`config.mk`:
```
export PLATFORM = asap7
export DESIGN_NAME = axi_stream_tile_source
export DESIGN_NICKNAME = d
export VERILOG_FILES = /design/src/rtl/axi_stream_tile_source.sv
export SDC_FILE = /design/constraint.sdc
export NUM_CORES = 1
export LEC_CHECK = 0
export ABC_AREA = 1
export BUFFER_PORTS_ARGS = -buffer_cell BUFx2_ASAP7_75t_R
export CORE_MARGIN = 3
export CORE_UTILIZATION = 51
export CORNER = BC
export CTS_CLUSTER_SIZE = 30
export DETAILED_ROUTE_END_ITERATION = 6
export PLACE_DENSITY = 0.78
export SLEW_MARGIN = 20
export SYNTH_ARGS = -nofsm -noshare
export SYNTH_HDL_FRONTEND = slang
export SYNTH_SLANG_ARGS = --single-unit
```
`constraint.sdc`:
```
# times in ps, capacitances in fF
create_clock -name clk -period 190 [get_ports clk]
set_input_delay 38 -clock clk [delete_from_list [all_inputs] [get_ports clk]]
set_output_delay 38 -clock clk [all_outputs]
set_load 5 [all_outputs]
```
`src/rtl/axi_stream_tile_source.sv`:
```
// Streams num_rows consecutive memory rows (wrapping addresses) as AXI-stream beats.
// A 2-entry head/tail queue absorbs the 1-cycle memory latency under backpressure.
module axi_stream_tile_source #(
  parameter int N          = 4,
  parameter int DATA_WIDTH = 8,
  parameter int ADDR_WIDTH = 8
) (
  input  logic                    clk,
  input  logic                    reset,
  input  logic                    start,
  input  logic [ADDR_WIDTH-1:0]   base_addr,
  input  logic [ADDR_WIDTH-1:0]   num_rows,
  output logic                    busy,
  output logic                    done,
  output logic                    mem_rd_en,
  output logic [ADDR_WIDTH-1:0]   mem_rd_addr,
  input  logic [N*DATA_WIDTH-1:0] mem_rd_data,
  output logic [N*DATA_WIDTH-1:0] tdata,
  output logic                    tvalid,
  input  logic                    tready,
  output logic                    tlast
);
  localparam int W = N * DATA_WIDTH;
  localparam logic [ADDR_WIDTH-1:0] ONE = ADDR_WIDTH'(1);

  typedef enum logic [1:0] {S_IDLE, S_READ, S_DRAIN, S_FINISH} state_t;

  state_t                state_q, state_d;
  logic [ADDR_WIDTH-1:0] rows_q, rows_d;
  logic [ADDR_WIDTH-1:0] rd_cnt_q, rd_cnt_d;
  logic [ADDR_WIDTH-1:0] rd_addr_q, rd_addr_d;
  logic                  ret_q, ret_d;
  logic                  ret_last_q, ret_last_d;
  logic [W-1:0]          head_data_q, head_data_d;
  logic                  head_last_q, head_last_d;
  logic                  head_valid_q, head_valid_d;
  logic [W-1:0]          tail_data_q, tail_data_d;
  logic                  tail_last_q, tail_last_d;
  logic                  tail_valid_q, tail_valid_d;

  logic                  pop;
  logic                  rd_go;
  logic                  rd_is_last;
  logic [1:0]            level;

  assign pop        = head_valid_q & tready;
  assign rd_is_last = (rd_cnt_q == rows_q - ONE);
  // Rows held in the queue plus the row currently returning from memory.
  assign level      = {1'b0, head_valid_q} + {1'b0, tail_valid_q} + {1'b0, ret_q};
  // Counting this cycle's pop lets a read overlap the beat that frees its slot,
  // which is what sustains one beat per cycle without ever overfilling the queue.
  assign rd_go      = (state_q == S_READ) && ((level - {1'b0, pop}) < 2'd2);

  assign mem_rd_en   = rd_go;
  assign mem_rd_addr = rd_addr_q;
  assign tdata       = head_data_q;
  assign tvalid      = head_valid_q;
  assign tlast       = head_last_q;
  assign busy        = (state_q != S_IDLE);
  assign done        = (state_q == S_FINISH);

  always_comb begin
    state_d      = state_q;
    rows_d       = rows_q;
    rd_cnt_d     = rd_cnt_q;
    rd_addr_d    = rd_addr_q;
    ret_d        = rd_go;
    ret_last_d   = rd_go & rd_is_last;
    head_data_d  = head_data_q;
    head_last_d  = head_last_q;
    head_valid_d = head_valid_q;
    tail_data_d  = tail_data_q;
    tail_last_d  = tail_last_q;
    tail_valid_d = tail_valid_q;

    case (state_q)
      S_IDLE: begin
        if (start) begin
          rows_d    = num_rows;
          rd_addr_d = base_addr;
          rd_cnt_d  = '0;
          state_d   = (num_rows == '0) ? S_FINISH : S_READ;
        end
      end
      S_READ: begin
        if (rd_go) begin
          rd_addr_d = rd_addr_q + ONE;
          rd_cnt_d  = rd_cnt_q + ONE;
          if (rd_is_last) state_d = S_DRAIN;
        end
      end
      S_DRAIN: begin
        if (pop && head_last_q) state_d = S_FINISH;
      end
      S_FINISH: state_d = S_IDLE;
      default:  state_d = S_IDLE;
    endcase

    // Pop shifts the tail forward first, so a same-cycle push lands behind it.
    if (pop) begin
      head_data_d  = tail_data_q;
      head_last_d  = tail_last_q;
      head_valid_d = tail_valid_q;
      tail_valid_d = 1'b0;
    end
    if (ret_q) begin
      if (!head_valid_d) begin
        head_data_d  = mem_rd_data;
        head_last_d  = ret_last_q;
        head_valid_d = 1'b1;
      end else begin
        tail_data_d  = mem_rd_data;
        tail_last_d  = ret_last_q;
        tail_valid_d = 1'b1;
      end
    end
  end

  always_ff @(posedge clk) begin
    if (reset) begin
      state_q      <= S_IDLE;
      rows_q       <= '0;
      rd_cnt_q     <= '0;
      rd_addr_q    <= '0;
      ret_q        <= 1'b0;
      ret_last_q   <= 1'b0;
      head_data_q  <= '0;
      head_last_q  <= 1'b0;
      head_valid_q <= 1'b0;
      tail_data_q  <= '0;
      tail_last_q  <= 1'b0;
      tail_valid_q <= 1'b0;
    end else begin
      state_q      <= state_d;
      rows_q       <= rows_d;
      rd_cnt_q     <= rd_cnt_d;
      rd_addr_q    <= rd_addr_d;
      ret_q        <= ret_d;
      ret_last_q   <= ret_last_d;
      head_data_q  <= head_data_d;
      head_last_q  <= head_last_d;
      head_valid_q <= head_valid_d;
      tail_data_q  <= tail_data_d;
      tail_last_q  <= tail_last_d;
      tail_valid_q <= tail_valid_d;
    end
  end
endmodule

```
==> results of run 1 <==
## per-stage QoR
step | utilization [%] | area [µm²]
5_1_grt | 67.9 | 90.7
3_5_place_dp | 61.4 | 82.0
6_report | 67.9 | 90.7
3_3_place_gp | 61.4 | 82.0
2_1_floorplan | - | 71.4
4_1_cts | 64.3 | 85.9
## synthesized netlist by cell type, types with 2 or more instances
master      n
BUFx3       3
AOI21x1     7
BUFx2      29
DFFHQNx1   96
NOR3x1      3
INVx1     103
OR4x1       4
NOR2x1     24
AOI221x1    2
AOI211x1    4
OAI21x1     6
XOR2x1      2
AND2x2     10
OA21x2    112
NAND2x2     3
NAND3x1     3
NAND2x1    33
XOR2x2      4
AO21x1     47
BUFx6f      3
OA211x2     9
XNOR2x2     3
AND4x1      2
NOR2x2      3
AND3x1     70
INVx2       3
## metal layers
| metal | global-route usage, % | vias up |
|---|---|---|
| M5 | 2.71 | 2 |
| M3 | 11.5 | 313 |
| M1 | - | 2261 |
| M7 | 0 | - |
| M4 | 2.78 | 76 |
| M2 | 13.1 | 2988 |
| M6 | 0 | 0 |
## critical path, delay by kind of cell (launching register included)
family | cells | cell delay, ps
and+or+nand+nor | 3 | 36
buffers and inverters | 3 | 33
DFF | 1 | 54
## registers in the layout (all words and copies together), names as in the netlist, 2 cells and up
signal / flops
mem_rd_addr: 8
rd_cnt_q: 8
rows_q: 8
state_q: 2
tail_data_q: 32
tdata: 32
## where the power goes
part / leakage [nW] / switching [mW] / internal [mW]
Clock: 1.80 / 0.284 / 0.258
Sequential: 15.9 / 0.0291 / 0.815
Combinational: 47.8 / 0.290 / 0.269
Total: 65.6 / 0.603 / 1.34
## cells by family (layout without fill, tap and decap cells)
group                  count (synthesis)  count (layout)  share of synthesized area (%)
flip-flops                            96              96                           39.2
buffers and inverters                142             309                           10.6
AO/OA/AOI/OAI                        189             189                           27.3
XOR/XNOR                               9               9                           2.06
AND/OR/NAND/NOR                      158             158                           20.9
## timing repair
item / in CTS / in global routing
endpoints found under the setup margin: 6 / 38
gates cloned: 0 / 6
gates resized for setup: 15 / 44
setup buffers: 8 / 7
hold endpoints to repair: 6 / 25
hold buffers: 6 / 25
pin swaps: 5 / 24
## final cells by class
class	instances	area (µm²)
Fill cell	682	42.8
Sequential cell	96	28.1
Timing Repair Buffer	186	16.4
Clock inverter	3	0.525
Inverter	107	4.88
Clock buffer	13	1.82
Multi-Input combinational cell	356	36.5
Tap cell	84	2.45
## final timing paths
path,end,slack [ps],cells past startpoint
max reg2reg,mem_rd_addr[6],-11,10
min reg2reg,tail_last_q,37,1
max,mem_rd_en,-22,6
min,tail_data_q[25],4,2
==> results.sh, run 1 <==
export IMPL_layout_drive_gt1_share_pct=48.5
export IMPL_port_buffers=96
export IMPL_drt_wl_total_um=1720
export IMPL_final_nets=808
export IMPL_cp_max_fo=4
export IMPL_cap_viol_max_count=0
export IMPL_synth_top_area_cell="DFFHQNx1"
export IMPL_cts_buffers=9
export IMPL_h_tree_depth=3
export IMPL_report_final_slew_viol_count=0
export IMPL_dr_total_vias=5640
export IMPL_layout_setup_ws_ps=-22.4
export IMPL_yosysWarnings=1
export IMPL_num_antenna_cells=0
export IMPL_power_density_mw_per_mm2=21400
export IMPL_routedWlPerCell_um=2.03
export IMPL_cpMaxStageDelayCell="DFFHQNx2"
export IMPL_grt_pass1_vias=5030
export IMPL_ys_flop_type="DFFHQNx1"
export IMPL_ir_drop_mv=7.12
export IMPL_crit_required_ps=152
export IMPL_worstSetupPathType="register to output pin"
export IMPL_rsz0062_at_grt="yes"
export IMPL_core_um2=133
export IMPL_finalPower_mw=1.94
export IMPL_holdWs_ps=3.54
export IMPL_maxSlewHeadroom_pct=82.6
export IMPL_firstDrtPassIters=4
export IMPL_cp_startpoint="tail_valid_q"
export IMPL_crit_chain="NAND2x1 -> NAND2x1 -> NAND2x2 -> BUFx3 -> INVx2 -> BUFx6f"
export IMPL_hold_path_class="input pin to register"
export IMPL_tightest_slew_ps=55.6
export IMPL_fin_crit_ps=212
export IMPL_via_per_inst=6.67
export IMPL_syn2layout_area_growth_pct=27.0
export IMPL_clockBufferDepth=2
export IMPL_pin_count=97
export IMPL_crit_top_cell="NAND2x1"
export IMPL_cts_tree="built"
export IMPL_path_clk_slew_ps=22
export IMPL_critPathArrivalTime_ps=174
export IMPL_fin_crit_sh_pct=112
export IMPL_place_congestion=0.541
export IMPL_critPathCaptureType="output pin"
export IMPL_syn_avg_cell_area_um2=0.120
export IMPL_netlist_area_um2=71.4
export IMPL_ys_seq_area_share_pct=39.2
export IMPL_track_usage_pct=6.13
export IMPL_outcome="complete, but fails checks"
export IMPL_ant_nets=0
export IMPL_wl_m3_um=788
export IMPL_cp_start_kind="register"
export IMPL_layout_cells_non_filler=845
export IMPL_die_height_um=17.8
export IMPL_insertion_delay_ps=51
export IMPL_dp_hpwl_um=1230
export IMPL_critPathMaxStageDelay_ps=54
export IMPL_syn_num_nets=646
export IMPL_ys_ff_latch=96
export IMPL_die_w_um=17.8
export IMPL_r2r_start="tail_valid_q"
export IMPL_hold_viol=0
export IMPL_synth_top_area_share_pct=39.2
export IMPL_leakagePower_nw=65.6
export IMPL_drc_errors=0
export IMPL_synthTopCellsByArea="DFFHQNx1 (39%), OA21x2 (16%), AND3x1 (8.6%), INVx1 (6.3%), AO21x1 (5.8%)"
export IMPL_final_cell_mix="BUFx2 (123), OA21x2 (112), INVx1 (99)"
export IMPL_cts_root_buffer="BUFx4"
export IMPL_fmax_mhz=4710
export IMPL_preCtsSetupSlack_ps=-9.13
export IMPL_start_util_pct=53.5
export IMPL_grt_pass1_wl_um=2540
export IMPL_routed_wl_m4_um=209
export IMPL_synth_cell_type_count=32
export IMPL_ys_async_sr_fraction_pct=0
export IMPL_drt_initial_drc_count=143
export IMPL_rows=42
export IMPL_final_common_cell="BUFx2"
export IMPL_fp_dieArea_um2=318
export IMPL_drt_m2_wl_um=617
export IMPL_worstHoldStart="mem_rd_data[25]"
export IMPL_violations="negative setup slack"
export IMPL_grt_max_degree=34
export IMPL_clock_sinks=96
export IMPL_setup_tns_ps=-175
export IMPL_fin_worst_skew_ps=4.74
export IMPL_setup_viol=44
export IMPL_syn_inst=594
export IMPL_dp_cells=777
export IMPL_overflow=0
Power figures use the tool's default switching activity.
==> run 2: changes to the inputs <==
ABC_AREA = unset   (was 1)
==> run 2 against run 1 <==
The run still ends with negative setup slack unresolved. Worst hold slack gained 1.8 ps. Clock skew shrank 1.6 ps. Maximum frequency shrank 2.0%. Via count shrank 3.9%. Cell count shrank 9.7%. Design area shrank 4.0%. Non-clock buffer count shrank 30. Synthesized area grew 0.59%. Global-route usage grew 0.13 points. Register-to-register slack lost 14 ps. Combinational power grew 19%. Routed wire length shrank 2.1%. Critical endpoint unchanged. Largest power group unchanged.
==> results.sh, run 2 <==
export IMPL_synthTopCellsByArea="DFFHQNx1 (39%), AOI211x1 (8.0%), OA211x2 (7.5%), AND3x1 (6.9%), NAND2x1 (6.2%)"
export IMPL_placed_cell_area_um2=83.0
export IMPL_synth_top_area_share_pct=39.0
export IMPL_postCtsHoldBufs=0
export IMPL_clockBufferDepth=2
export IMPL_cp_max_fo=4
export IMPL_fmax_mhz=4620
export IMPL_r2r_setup_slack_ps=-25
export IMPL_drc_errors=0
export IMPL_port_buffers=96
export IMPL_drt_initial_drc_count=141
export IMPL_cpMaxStageDelayCell="DFFHQNx2"
export IMPL_die_height_um=17.9
export IMPL_ant_nets=0
export IMPL_dr_total_vias=5422
export IMPL_cap_viol_max_count=0
export IMPL_crit_required_ps=152
export IMPL_report_final_slew_viol_count=0
export IMPL_hold_viol=0
export IMPL_ys_seq_area_share_pct=39.0
export IMPL_cts_tree="built"
export IMPL_syn_num_nets=600
export IMPL_track_usage_pct=6.26
export IMPL_outcome="complete, but fails checks"
export IMPL_path_clk_slew_ps=20
export IMPL_power_frac_clock_pct=25.1
export IMPL_p_switching_mw=0.636
export IMPL_h_tree_depth=3
export IMPL_final_util_pct=63.4
export IMPL_critPathArrivalTime_ps=179
export IMPL_syn_avg_cell_area_um2=0.131
export IMPL_insertion_delay_ps=49
export IMPL_power_frac_comb_pct=31.9
export IMPL_syn_inst=548
export IMPL_rsz0062_at_grt="yes"
export IMPL_maxSlewHeadroom_pct=73.2
export IMPL_hold_path_class="input pin to register"
export IMPL_crit_chain="NOR3x1 -> OR4x1 -> AND2x4 -> INVx6 -> BUFx6f"
export IMPL_cp_start_kind="register"
export IMPL_fin_crit_sh_pct=114
export IMPL_layout_drive_gt1_share_pct=45.2
export IMPL_num_antenna_cells=0
export IMPL_final_cell_mix="BUFx2 (95), DFFHQNx1 (93), AND3x1 (57)"
export IMPL_violations="negative setup slack"
export IMPL_synthTopCellsByCount="DFFHQNx1 (96), AND3x1 (57), INVx1 (57)"
export IMPL_yosysMostFrequentCell="DFFHQNx1"
export IMPL_final_nets=724
export IMPL_syn2layout_area_growth_pct=21.2
export IMPL_fin_crit_ps=217
export IMPL_place_congestion=0.527
export IMPL_p_int_mw=1.45
export IMPL_ys_async_sr_fraction_pct=0
export IMPL_synth_cell_type_count=32
export IMPL_worstSetupPathType="register to output pin"
export IMPL_firstDrtPassIters=4
export IMPL_leakagePower_nw=55.6
export IMPL_clock_sinks=96
export IMPL_yosysWarnings=1
export IMPL_seq_power_share_pct=43.0
export IMPL_final_common_cell="BUFx2"
export IMPL_setup_viol=20
export IMPL_drt_wl_total_um=1680
export IMPL_layout_setup_ws_ps=-26.7
export IMPL_grt_pass1_vias=5142
export IMPL_start_util_pct=52.3
export IMPL_swShare_pct=30.5
export IMPL_ys_flop_type="DFFHQNx1"
export IMPL_ys_ff_latch=96
export IMPL_netlist_area_um2=71.9
export IMPL_die_w_um=17.9
export IMPL_fp_dieArea_um2=319
export IMPL_critPathMaxStageDelay_ps=50
export IMPL_synth_top_area_cell="DFFHQNx1"
export IMPL_power_density_mw_per_mm2=23900
export IMPL_overflow=0
export IMPL_grt_max_degree=52
export IMPL_rows=43
export IMPL_cts_root_buffer="BUFx4"
export IMPL_via_per_inst=7.11
export IMPL_critPathCaptureType="output pin"
export IMPL_ir_drop_mv=8.26
export IMPL_core_um2=137
export IMPL_fin_worst_skew_ps=3.15
export IMPL_routedWlPerCell_um=2.20
export IMPL_pin_count=97
export IMPL_grt_pass1_wl_um=2600
export IMPL_cts_buffers=9
export IMPL_fin_area_um2=87.1
export IMPL_tightest_slew_ps=85.7
export IMPL_dp_hpwl_um=1240
## run 2: cell count changes after synthesis, moves of 9 or more
| cell | change |
|---|---|
| INVx1 | -46 |
| OA211x2 | +37 |
| BUFx2 | +9 |
| NOR2x1 | -17 |
| OR3x1 | +11 |
| AOI211x1 | +29 |
| AND3x1 | -13 |
| OA21x2 | -80 |
| AND2x2 | +14 |
| AO21x1 | -14 |
| NAND2x1 | +18 |
## run 2: critical path, delay by kind of cell, from the launching register on
family                 cells  cell delay (ps)
AND/OR/NAND/NOR            3               59
buffers and inverters      2               18
flip-flops                 1               50
## run 2: repair_timing
item | in CTS | in global routing
hold endpoints to repair | 0 | 0
pin swaps | 17 | 11
setup buffers | 3 | 7
gates resized for setup | 19 | 9
setup endpoints to repair | 8 | 22
gates cloned | 2 | 0
## run 2: power groups by stage
stage / Clock (mW) / Combinational (mW) / Sequential, mW
2_1_floorplan: 0 / 0.467 / 0.927
3_3_place_gp: 0 / 0.617 / 0.924
3_5_place_dp: 0 / 0.622 / 0.926
4_1_cts: 0.526 / 0.656 / 0.897
5_1_grt: 0.547 / 0.694 / 0.899
6_report: 0.523 / 0.665 / 0.896
## run 2: worst paths after layout
| check | from | end | cells past startpoint |
|---|---|---|---|
| max reg2reg | tvalid | mem_rd_addr[6] | 10 |
| min | base_addr[6] | mem_rd_addr[6] | 3 |
| max | tvalid | mem_rd_en | 5 |
| min reg2reg | rd_cnt_q[3] | rd_cnt_q[3] | 1 |
## run 2: cell families (layout without fill, tap and decap cells)
kind of cell	count (synthesis)	in the layout	share of synthesized area, %
buf+inv	101	230	8.28
xor+xnor	9	9	2.01
compound gates	163	163	27.8
simple gates	179	179	23.0
flops	96	96	39.0
## run 2: cell type report
type	instances	area, µm²
flip-flops and latches	96	28.0
well taps	86	2.51
fillers	690	50.2
clock buffers	16	2.08
multi-input cells	351	38.5
repair buffers	156	13.3
inverters	58	2.67
## run 2: per-layer routing
metal | track usage, % | vias to the layer above | routed length (µm)
M1 | - | 2157 | -
M2 | 12.8 | 2884 | 589
M3 | 11.8 | 309 | 785
M4 | 3.13 | 70 | 198
M5 | 3.10 | 2 | 108
M6 | 0 | 0 | 0
M7 | 0 | - | 0
## run 2: metrics by stage
stage / total power [mW] / setup WS [ps] / hold WS [ps] / cells / TNS, ps
2_1_floorplan: 1.39 / -7.21 / 39.6 / 548 / -142
3_3_place_gp: 1.54 / -5.03 / 41.6 / 736 / -34.7
3_5_place_dp: 1.55 / -6.27 / 41.6 / 736 / -87.0
4_1_cts: 2.08 / -33.8 / 4.19 / 757 / -369
5_1_grt: 2.14 / -31.8 / 2.70 / 763 / -405
6_report: 2.08 / -26.7 / 5.31 / 763 / -302
